File: config.mk
export PLATFORM = ihp-sg13g2
export DESIGN_NAME = pipe_skid_stage
export DESIGN_NICKNAME = d
export VERILOG_FILES = /design/src/rtl/pipe_pkg.sv /design/src/rtl/pipe_data_reg.sv /design/src/rtl/pipe_skid_stage.sv
export SDC_FILE = /design/constraint.sdc
export NUM_CORES = 1
export LEC_CHECK = 0
export BUFFER_PORTS_ARGS = -buffer_cell sg13g2_buf_2
export CAP_MARGIN = 40
export CORE_MARGIN = 35
export CORE_UTILIZATION = 30
export CTS_CLUSTER_DIAMETER = 60
export DETAILED_ROUTE_END_ITERATION = 6
export PLACE_DENSITY_LB_ADDON = 0.15
export SLEW_MARGIN = 0
export SYNTH_ARGS = -nofsm -noshare
export SYNTH_HDL_FRONTEND = slang
export SYNTH_HIERARCHICAL = 1
export SYNTH_SLANG_ARGS = --single-unit
File: constraint.sdc
create_clock -name clk -period 1.7 [get_ports clk]
set_input_delay 0 -clock clk [delete_from_list [all_inputs] [get_ports clk]]
set_output_delay 0 -clock clk [all_outputs]
set_load 0.01 [all_outputs]
File: src/rtl/pipe_pkg.sv
// Shared types and constants for the pipe skid stage.
//
// Contents:
//   pipe_state_t : occupancy state of the two-entry stage (EMPTY, ONE, TWO)
//   PIPE_OCC_W   : width of the occupancy output
package pipe_pkg;

    localparam int PIPE_OCC_W = 2;

    // The encoding is chosen to equal the number of held entries, so the
    // occupancy output is a direct decode of the state register.
    typedef enum logic [1:0] {
        EMPTY = 2'd0,
        ONE   = 2'd1,
        TWO   = 2'd2
    } pipe_state_t;

endpackage

File: src/rtl/pipe_data_reg.sv
// W-bit payload register with load enable and synchronous active-low reset.
//
// Ports:
//   clk   : clock, rising edge
//   reset : synchronous reset, active low; loads RESET_VAL
//   en_i  : load enable
//   d_i   : next value, loaded when en_i=1
//   q_o   : registered value
module pipe_data_reg #(
    parameter int unsigned   W         = 32,
    parameter logic [W-1:0]  RESET_VAL = '0
) (
    input  logic         clk,
    input  logic         reset,
    input  logic         en_i,
    input  logic [W-1:0] d_i,
    output logic [W-1:0] q_o
);

    logic [W-1:0] data_q;

    always_ff @(posedge clk) begin
        if (!reset) begin
            data_q <= RESET_VAL;
        end else if (en_i) begin
            data_q <= d_i;
        end
    end

    assign q_o = data_q;

endmodule

File: src/rtl/pipe_skid_stage.sv
// Two-entry pipeline skid stage: a main (head) register feeding out_data and a
// skid register that catches one extra entry while the downstream stalls.
// in_ready and out_valid are decoded from the state register only, so no
// combinational path exists from in_valid or out_ready to any output.
//
// Handshake: an entry moves on a port in a cycle where valid and ready are both
// 1 at the rising edge; valid is held with stable data until that happens, and
// ready may be asserted independently of valid.
//
// Build option: define PIPE_SKID_PERF_EN to add the stall_cnt port, a
// saturating count of cycles with out_valid=1 and out_ready=0.
//
// Ports:
//   clk       : clock, rising edge
//   reset     : synchronous reset, active low (priority over everything)
//   flush     : drop all held entries this cycle
//   in_valid  / in_ready  / in_data  : upstream handshake and payload
//   out_valid / out_ready / out_data : downstream handshake and head payload
//   occupancy : number of held entries, 0..2 (mirrors the state register)
//   stall_cnt : back-pressure cycle count (PIPE_SKID_PERF_EN only)
module pipe_skid_stage
    import pipe_pkg::*;
#(
    parameter int unsigned  W         = 32,
    parameter logic [W-1:0] RESET_VAL = '0,
    parameter int unsigned  CNT_W     = 16
) (
    input  logic                  clk,
    input  logic                  reset,
    input  logic                  flush,
    input  logic                  in_valid,
    output logic                  in_ready,
    input  logic [W-1:0]          in_data,
    output logic                  out_valid,
    input  logic                  out_ready,
    output logic [W-1:0]          out_data,
    output logic [PIPE_OCC_W-1:0] occupancy
`ifdef PIPE_SKID_PERF_EN
    ,
    output logic [CNT_W-1:0]      stall_cnt
`endif
);

    if (W < 1 || CNT_W < 1) begin : g_bad_param
        $error("pipe_skid_stage: W and CNT_W must be at least 1");
    end

    pipe_state_t  state_q;
    pipe_state_t  state_d;
    logic         in_fire;
    logic         out_fire;
    logic         main_en;
    logic         main_from_skid;
    logic         skid_en;
    logic [W-1:0] main_q;
    logic [W-1:0] skid_q;
    logic [W-1:0] main_d;

    assign in_ready  = (state_q != TWO);
    assign out_valid = (state_q != EMPTY);
    assign in_fire   = in_valid & in_ready;
    assign out_fire  = out_valid & out_ready;

    always_ff @(posedge clk) begin
        if (!reset) begin
            state_q <= EMPTY;
        end else begin
            state_q <= state_d;
        end
    end

    always_comb begin
        state_d        = state_q;
        main_en        = 1'b0;
        main_from_skid = 1'b0;
        skid_en        = 1'b0;
        case (state_q)
            EMPTY: begin
                if (in_fire) begin
                    main_en = 1'b1;
                    state_d = ONE;
                end
            end
            ONE: begin
                if (in_fire && out_fire) begin
                    // Head leaves and the new entry replaces it in place.
                    main_en = 1'b1;
                end else if (in_fire) begin
                    skid_en = 1'b1;
                    state_d = TWO;
                end else if (out_fire) begin
                    state_d = EMPTY;
                end
            end
            TWO: begin
                // in_ready is low here, so only the head can move.
                if (out_fire) begin
                    main_en        = 1'b1;
                    main_from_skid = 1'b1;
                    state_d        = ONE;
                end
            end
            default: begin
                state_d = EMPTY;
            end
        endcase
        // Flush empties the stage but leaves both data registers untouched;
        // an accepted input this cycle is simply discarded.
        if (flush) begin
            state_d = EMPTY;
            main_en = 1'b0;
            skid_en = 1'b0;
        end
    end

    assign main_d = main_from_skid ? skid_q : in_data;

    pipe_data_reg #(
        .W         (W),
        .RESET_VAL (RESET_VAL)
    ) u_main_reg (
        .clk   (clk),
        .reset (reset),
        .en_i  (main_en),
        .d_i   (main_d),
        .q_o   (main_q)
    );

    pipe_data_reg #(
        .W         (W),
        .RESET_VAL (RESET_VAL)
    ) u_skid_reg (
        .clk   (clk),
        .reset (reset),
        .en_i  (skid_en),
        .d_i   (in_data),
        .q_o   (skid_q)
    );

    assign out_data = main_q;

    always_comb begin
        occupancy = PIPE_OCC_W'(0);
        case (state_q)
            ONE:     occupancy = PIPE_OCC_W'(1);
            TWO:     occupancy = PIPE_OCC_W'(2);
            default: occupancy = PIPE_OCC_W'(0);
        endcase
    end

`ifdef PIPE_SKID_PERF_EN
    logic [CNT_W-1:0] stall_cnt_q;
    logic [CNT_W-1:0] stall_cnt_d;

    // Saturating count; flush does not clear it, only reset does.
    always_comb begin
        stall_cnt_d = stall_cnt_q;
        if (out_valid && !out_ready && (stall_cnt_q != {CNT_W{1'b1}})) begin
            stall_cnt_d = stall_cnt_q + CNT_W'(1);
        end
    end

    always_ff @(posedge clk) begin
        if (!reset) begin
            stall_cnt_q <= '0;
        end else begin
            stall_cnt_q <= stall_cnt_d;
        end
    end

    assign stall_cnt = stall_cnt_q;
`endif

endmodule

==> results of run 1 <==
-- final timing paths --
kind                        end  slack (ps)  depth (start not counted)                from
max          u_skid_reg/q_o[22]         150                          8          state_q[0]
min          u_main_reg/q_o[22]          90                          4         in_data[22]
max reg2reg  u_skid_reg/q_o[22]         150                          8          state_q[0]
min reg2reg  u_main_reg/q_o[24]         380                          2  u_main_reg/q_o[24]
-- where the power goes --
group	switching [mW]	total, mW	internal, mW
Clock	0.588	2.02	1.43
Sequential	0.0135	2.17	2.16
Combinational	0.110	0.282	0.171
-- registers in the layout, summed over array words and instances (netlist names) --
name and flops:
u_skid_reg/q_o 32, state_q 2, u_main_reg/q_o 32
-- what timing repair did --
action	CTS	global route
hold buffers	38	0
resized for setup	0	1
setup endpoints to repair	0	1
hold endpoints to repair	35	0
-- logic make-up after synthesis --
family                 count (synthesis)  synth area share, %
and+or+nand+nor                       77                 11.2
muxes                                 96                 28.1
other                                  3                0.349
DFF                                   66                 51.8
AOI/OAI and AO/OA                      4                0.609
buffers and inverters                 20                 8.02
-- cell usage after synthesis, drive strengths merged --
master,number
mux2,96
dfrbpq,66
and2,64
buf,19
nor2b,4
a21oi,3
nand2,3
tiehi,3
nand2b,2
nor2,2
a22oi,1
inv,1
nor3,1
or2,1
-- through the flow --
step                power [mW]  hold WS, ps  std cells  instance area (um2)
floorplan                 2.35         81.7        329                 6700
global placement          2.42          208        411                 7100
detailed placement        2.42          209        411                 7100
CTS                       4.53         60.0        480                 8540
global route              4.63         91.2        480                 8550
finish                    4.47         91.5        480                 8550
-- per-layer routing --
metal,GRT usage [%],share of wire (%),up-vias
Metal5,0,0,-
Metal1,-,-,1304
Metal2,9.10,56,946
Metal4,0,0.024,0
Metal3,6.01,44,2
-- area by class of cell --
type                       instances  area (um2)  area share, %
inverter                           1        5.44         0.0637
clock buffer                      17         749           8.76
tie                               66         479           5.60
timing repair buffer             139        1510           17.6
sequential                        66        3230           37.8
multi-input combinational        177        2500           29.2
clock inverter                    14        76.2          0.891
-- worst max-delay path, stage by stage, from the launching register on --
cell           delay, ps
dfrbpq_1             210
nor2b_1              150
nand2_1              110
nor3_2               110
buf_8                110
buf_1                120
mux2_1               180
and2_1                80
dlygate4sd3_1        370
==> reports/qor.yml, run 1 <==
grt_pass1_vias: 2576
drc_errors: 0
cts_setup_buffers: 0
wirelength_um: 12400
arrival_ps: 1720
finClkSkew_ps: 2.20
wl_metal4_um: 3
io_buffers: 72
fp-row-count: 37
avgRoutedWirePerCell_um: 25.9
max_cap_violations: 0
nNetsFinal: 505
die_h_um: 214
cp_max_fo: 8
worstSetupPathType: "reg -> reg"
clkSinkCount: 66
netlist_instances: 266
cts_buffer_depth: 2
boundaryPins: 73
grt_pass1_wl_um: 18200
violations: "fanout limit"
layout_common_cells: "89 x mux2_1, 76 x buf_2, 66 x dfrbpq_1, 66 x tiehi, 64 x and2_1"
required_ps: 1870
layout_commonest_cell: "mux2_1"
crit_path_start_kind: "flip-flop"
relSlewSlack_pct: 89.6
grt_usage_pct: 3.70
design.die.area_um2: 45900
cts-htree-levels: 4
syn_avg_cell_area_um2: 23.5
dpl.hpwl_um: 9630
utilization_pct: 42.5
n_antenna_cell: 0
postRouteAntennaNets: 0
seq_area_frac_synth_pct: 51.8
route.metal3.wl_um: 5410
power_per_cell_area_nw_per_um2: 523
synth_area_leaders: "dfrbpq_1 52%, mux2_1 26%, and2_1 9.3%"
via_count: 2252
drive_gt1_share_pct: 21.9
setup_ws_ps: 147
drt-metal2-wl_um: 7020
synth_largest_area_cell: "dfrbpq_1"
cts_made_buffers: 17
hold_violations: 0
fin_crit_sh_pct: 91.3
root_buffer: "buf_8"
status: "finished with violations"
ir_worst_vdd_v: 0.00446
coreArea_um2: 20100
p_leak_nw: 786
first_pass_iters: 4
synth_top_area_share_pct: 51.8
dr.first_iter.drc_count: 76
start_util_pct: 31.0
drv_fanout: 1
grt_max_degree: 17
period_minus_slack_ps: 1550
post-place-ws_ps: 282
die_w_um: 214
end_kind: "flip-flop"
finalMaxSlewViolations: 0
cts_tree: "done"
rsz0062_at_grt: "false"
netlist_area_um2: 6250
gp_congestion: 0.503
worst_pin_slew_ps: 262
synthToLayoutAreaGrowth_pct: 36.9
nWellTaps: 0
fillCellCount: 1225
max_freq_ghz: 0.644
vias_per_cell: 4.69
min_path_type: "in -> reg"
synth-seq-cells: 66
setup_tns_ps: 0
clk_pin_slew_worst_paths_ps: 30
antenna_found_initial: 0
overflow: 0
worstSkewPairLatency_ps: 290
finalSetupViolations: 0
ys_types: 20
ys.warnings.count: 5
No activity file was read; power rests on OpenSTA's default activity.
==> run 2, diff against run 1 <==
- SETUP_SLACK_MARGIN: unset -> 0.3
- clock period: 1.7 -> 1.5 ns (I/O delays scaled with it)
==> run 2 against run 1 <==
Against the previous run: the run still ends with fanout limit unresolved; clock-buffer cell count stayed put; clock power is 12% higher; non-clock buffer count is 13 higher; via count is 4.1% higher; core utilization is 1.4 points higher; global-route usage hardly changed; fmax is 33% higher; flip-flop and latch count stayed put; cell count is 2.7% higher; register-to-register slack better by 180 ps; sequential power is 13% higher; critical path type unchanged; largest cell class unchanged.
==> reports/qor.yml, run 2 (synthesis results as in run 1) <==
die_w_um: 214  # unchanged
rsz0062_at_grt: "true"
drive_gt1_share_pct: 25.8  # +3.9 points
cp_top_family: "simple AND/OR/NAND/NOR gates"
arrival_ps: 1350  # -370 ps
cts_buffer_depth: 2  # unchanged
grt_usage_pct: 3.66  # -0.042 points
period_minus_slack_ps: 1170  # -384 ps
fp-row-count: 37  # unchanged
clkSinkCount: 66  # unchanged
gp_congestion: 0.519  # +3.2%
avgRoutedWirePerCell_um: 25.1  # -3.1%
overflow: 0  # unchanged
cts_tree: "done"
layout_commonest_cell: "mux2_1"
nWellTaps: 0  # unchanged
grt_pass1_wl_um: 18200  # -0.16%
hold_violations: 0  # unchanged
drv_fanout: 1  # unchanged
n_antenna_cell: 0  # unchanged
die_h_um: 214  # unchanged
boundaryPins: 73  # unchanged
violations: "fanout limit"
worstSetupPathType: "reg -> reg"
root_buffer: "buf_8"
max_stage_delay_ps: 210  # -160 ps
clk_pin_slew_worst_paths_ps: 30  # about the same
placed_area_um2: 7160  # +0.84%
dr.first_iter.drc_count: 79  # +3.9%
min_path_type: "in -> reg"
cp_num_buf_inv: 3  # unchanged
max_cap_violations: 0  # unchanged
max_freq_ghz: 0.855  # +33%
finalSetupViolations: 0  # unchanged
synthToLayoutAreaGrowth_pct: 41.3
crit_path_start_kind: "flip-flop"
grt_max_degree: 17  # unchanged
antenna_found_initial: 0  # unchanged
required_ps: 1680  # -190 ps
ir_worst_vdd_v: 0.00534  # +20%
grt_pass1_vias: 2613  # +1.4%
design_area_um2: 8830  # +3.3%
finClkSkew_ps: 2.37  # +0.168 ps
worstSkewPairLatency_ps: 290  # about the same
cp_max_fo: 7  # -1
power_per_cell_area_nw_per_um2: 575  # +9.9%
via_count: 2345  # +4.1%
end_kind: "flip-flop"
dpl.hpwl_um: 9440  # -1.9%
fin_crit_sh_pct: 77.9  # -13 points
first_pass_iters: 4  # unchanged
worst_pin_slew_ps: 167  # -94.7 ps
io_buffers: 72  # unchanged
start_util_pct: 31.0  # unchanged
nNetsFinal: 518  # +2.6%
dp.cells: 411  # unchanged
postRouteAntennaNets: 0  # unchanged
wirelength_um: 12400  # -0.50%
p_leak_nw: 777  # -1.1%
finalMaxSlewViolations: 0  # unchanged
setup_tns_ps: 0  # unchanged
cts_made_buffers: 17  # unchanged
worst_path_max_delay_cell: "dfrbpq_2"
drc_errors: 0  # unchanged
coreArea_um2: 20100  # unchanged
finalNonFillerCells: 493  # +2.7%
design.die.area_um2: 45900  # unchanged
relSlewSlack_pct: 93.3  # +3.8 points
status: "finished with violations"
path_cells: "nor2b_2 -> nand2_2 -> a21oi_2 -> buf_2 -> buf_8 -> buf_4 -> mux2_2 -> and2_1"
finalPower_mw: 5.08  # +14%
cts-htree-levels: 4  # unchanged
layout_common_cells: "89 x mux2_1, 79 x buf_2, 66 x tiehi"
vias_per_cell: 4.76  # +1.4%
==> run 2: where the power goes <==
part / total (mW) / switching, mW / internal [mW]
clock network: 2.27 / 0.652 / 1.62
logic: 0.341 / 0.130 / 0.212
registers: 2.46 / 0.0159 / 2.45
total: 5.08 / 0.798 / 4.28
==> run 2: worst reg2reg max path, stage delays in order, from the launching register on <==
cell      delay (ps)
dfrbpq_2         210
nor2b_2          140
nand2_2           80
a21oi_2           90
buf_2            100
buf_8             90
buf_4            100
mux2_2           170
and2_1            80
==> run 2: area by class of cell <==
| class | instances | area, um2 |
|---|---|---|
| Fill cell | 1201 | 11300 |
| Tie cell | 66 | 479 |
| Multi-Input combinational cell | 177 | 2520 |
| Clock inverter | 14 | 76.2 |
| Sequential cell | 66 | 3240 |
| Timing Repair Buffer | 152 | 1770 |
| Inverter | 1 | 5.44 |
| Clock buffer | 17 | 749 |
==> run 2: worst paths after layout <==
kind	startpoint	endpoint	slack (ps)	cells after the start
worst max register to register	state_q[1]	u_main_reg/q_o[29]	330	8
worst min register to register	u_skid_reg/q_o[9]	u_skid_reg/q_o[9]	380	2
worst min-delay path	in_data[27]	u_main_reg/q_o[27]	90	4
worst max-delay path	state_q[1]	u_main_reg/q_o[29]	330	8
==> run 2: routing by layer <==
metal   global-route usage (%)  vias up  wire (um)
Metal1                       -     1335          -
Metal2                    8.44      988       6420
Metal3                    6.38       22       5880
Metal4                       0        0         73
Metal5                       0        -          0
==> run 2: timing repair <==
action,4_1_cts,5_1_grt
gates resized for setup,9,15
setup endpoints to repair,51,50
setup buffers,3,11
pin swaps,1,2
hold buffers,37,0
cloned,0,0
hold endpoints to repair,35,0
==> run 2: through the flow <==
stage	hold slack, ps	utilization (%)	setup WS (ps)
finish	94.5	43.8	331
global route	84.7	43.8	273
CTS	78.0	43.0	300
detailed placement	198	35.5	174
global placement	195	35.5	213
floorplan	81.7	-	260
==> run 3, diff against run 2 <==
- ABC_AREA: unset -> 1
- clock period: 1.5 -> 1.1 ns (I/O delays scaled with it)
==> run 3 against run 2 <==
Against the previous run: the run ends with fanout limit, setup timing unresolved; die area grew 22%; highest routed layer unchanged; setup slack lost 380 ps; register-to-register slack lost 380 ps; first-iteration DRC count up 33%; critical path depth is 3 higher; worst hold slack worse by 39 ps; cell count is 74% higher; synthesized cell count grew 130%; non-clock buffer count rose by 40; design area grew 33%; critical endpoint is now u_main_reg/q_o[13]; flip-flop and latch count stayed put; clock skew rose by 2.6 ps.
==> reports/qor.yml, run 3 <==
synth_area_leaders: "dfrbpq_1 39%, nand2_1 13%, inv_1 11%"
dp.cells: 761  # +85%
timing.rr.start: "state_q[0]"
wirelength_um: 16600  # +34%
avgRoutedWirePerCell_um: 19.3  # -23%
netlist_area_um2: 8340  # +34%
start_util_pct: 30.8  # -0.21 points
finalNonFillerCells: 860  # +74%
power_per_cell_area_nw_per_um2: 629  # +9.3%
ir_worst_vdd_v: 0.0183  # +240%
die_h_um: 237  # +10%
n_antenna_cell: 0  # unchanged
status: "finished with violations"
layout_common_cells: "178 x inv_1, 153 x nand2_2, 80 x buf_2"
cts_buffer_depth: 2  # unchanged
end_kind: "flip-flop"
fin_crit_sh_pct: 104  # +26 points
gp_congestion: 0.507  # -2.3%
ys_types: 20  # unchanged
relSlewSlack_pct: 92.5  # -0.84 points
max_freq_ghz: 0.872  # +1.9%
overflow: 0  # unchanged
finalSetupViolations: 30  # +30
worstSetupPathType: "reg -> reg"
finClkSkew_ps: 4.94  # +2.57 ps
drc_errors: 0  # unchanged
min_from: "reset"
yosysMostFrequentCell: "inv_1"
setup_tns_ps: -813  # -813 ps
cp_max_fo: 8  # +1
fin_hold_ws_ps: 55.1  # -39.4 ps
drv_fanout: 1  # unchanged
vias_per_cell: 4.38  # -7.9%
design.die.area_um2: 56000  # +22%
grt_pass1_wl_um: 25900  # +43%
min_path_type: "in -> reg"
io_buffers: 72  # unchanged
r2r_slack_ps: -50  # -380 ps
nWellTaps: 0  # unchanged
hold_path_depth: 4  # unchanged
coreArea_um2: 27100  # +34%
worstSkewPairLatency_ps: 300  # about the same
utilization_pct: 43.5  # -0.36 points
first_pass_iters: 4  # unchanged
cp_num_buf_inv: 6  # +3
synth-seq-cells: 66  # unchanged
arrival_ps: 1330  # -20 ps
period_minus_slack_ps: 1150  # -22.0 ps
nNetsFinal: 884  # +71%
antenna_found_initial: 0  # unchanged
synthToLayoutAreaGrowth_pct: 41.1
dr.first_iter.drc_count: 105  # +33%
placed_area_um2: 9140  # +28%
reg2reg_to: "u_main_reg/q_o[13]"
grt_max_degree: 17  # unchanged
die_w_um: 237  # +10%
max_cap_violations: 0  # unchanged
cp_top_family: "buffers and inverters"
path_cells: "inv_4 -> buf_8 -> nor2_2 -> nand3_1 -> a21oi_2 -> buf_8 -> inv_16 -> buf_16 -> buf_16 -> nand2_2 -> nor2b_2"
grt_usage_pct: 4.11  # +0.45 points
grt_pass1_vias: 4132  # +58%
clkSinkCount: 66  # unchanged
root_buffer: "buf_8"
rr_worst_depth: 11  # +3
seq_area_frac_synth_pct: 38.8  # -13 points
ys_dominant_reg_cell: "dfrbpq_1"
layout_commonest_cell: "inv_1"
clk_pin_slew_worst_paths_ps: 30  # about the same
synth_largest_area_cell: "dfrbpq_1"
synth_top_area_share_pct: 38.8  # -13 points
crit_path_start: "state_q[0]"
syn_avg_cell_area_um2: 13.9  # -41%
worst_path_max_delay_cell: "dfrbpq_2"
via_count: 3766  # +61%
design_area_um2: 11800  # +33%
max_stage_delay_ps: 200  # about the same
rsz0062_at_grt: "true"
setup_ws_ps: -47.2  # -378 ps
drive_gt1_share_pct: 42.0  # +16 points
ys.warnings.count: 5  # unchanged
finalMaxSlewViolations: 0  # unchanged
synth_commonest_cells: "165 x inv_1, 148 x nand2_1, 81 x nand2_2"
required_ps: 1280  # -400 ps
finalPower_mw: 7.40  # +46%
fp-row-count: 43  # +16%
boundaryPins: 73  # unchanged
postRouteAntennaNets: 0  # unchanged
cts_tree: "done"
crit_path_start_kind: "flip-flop"
hold_violations: 0  # unchanged
netlist_instances: 602  # +130%
violations: "fanout limit, setup timing"
dpl.hpwl_um: 12700  # +35%
cts_made_buffers: 17  # unchanged
worstHoldEndpoint: "u_skid_reg/q_o[2]"
p_leak_nw: 1050  # +35%
worst_pin_slew_ps: 188  # +21.0 ps
cts-htree-levels: 4  # unchanged
post-place-ws_ps: -17.2  # -191 ps
run 3: cell types whose count changed in the layout (fill, tap and decap cells not counted), sizes merged, moves of 2 or more:
cell | previous run | this run
nand2 | 3 | 229
inv | 15 | 182
mux2 | 96 | 0
and2 | 64 | 0
nor2b | 4 | 64
buf | 132 | 173
o21ai | 0 | 32
nand2b | 2 | 0
nand3 | 0 | 2
run 3: timing repair:
| action | 4_1_cts | 5_1_grt |
|---|---|---|
| hold buffers | 37 | 0 |
| pin swaps | 14 | 13 |
| gates resized for setup | 93 | 48 |
| hold endpoints to repair | 34 | 0 |
| setup buffers | 24 | 6 |
| endpoints found under the setup margin | 65 | 70 |
run 3: worst max path at each step:
| stage | to | slack (ps) | cells after the start |
|---|---|---|---|
| after floorplan | u_skid_reg/q_o[0] | 30 | 9 |
| after global placement | u_main_reg/q_o[13] | -4 | 11 |
| after detailed placement | u_main_reg/q_o[27] | -20 | 11 |
| after CTS | u_main_reg/q_o[11] | -0.2 | 11 |
| after global routing | u_main_reg/q_o[13] | -100 | 11 |
| final | u_main_reg/q_o[13] | -50 | 11 |
run 3: cell families after synthesis:
| group | Yosys count | share of synthesized area, % |
|---|---|---|
| other cells | 3 | 0.261 |
| compound gates | 35 | 3.81 |
| flops | 66 | 38.8 |
| simple gates | 300 | 33.8 |
| xor+xnor | 1 | 0.174 |
| buf+inv | 197 | 23.2 |
run 3: routing by layer:
layer	wire, um	GRT usage [%]
Metal3	7150	6.51
Metal2	9320	10.3
Metal5	0	0
Metal4	158	0
run 3: tightest hold or removal path, stage by stage:
cell     delay, ps
buf_2           80
buf_1          150
nand2_2         60
nor2b_2         20
run 3: where the power goes:
part,switching [mW],internal [mW]
Combinational,0.366,0.468
Sequential,0.0320,3.38
Clock,0.934,2.22
run 3: layout make-up:
type                            count  area, um2
Fill cell                        1728      15300
Multi-Input combinational cell    336       3440
Sequential cell                    66       3240
Timing Repair Buffer              192       2800
Inverter                          168        983
Clock buffer                       18        757
Tie cell                           66        479
Clock inverter                     14       76.2
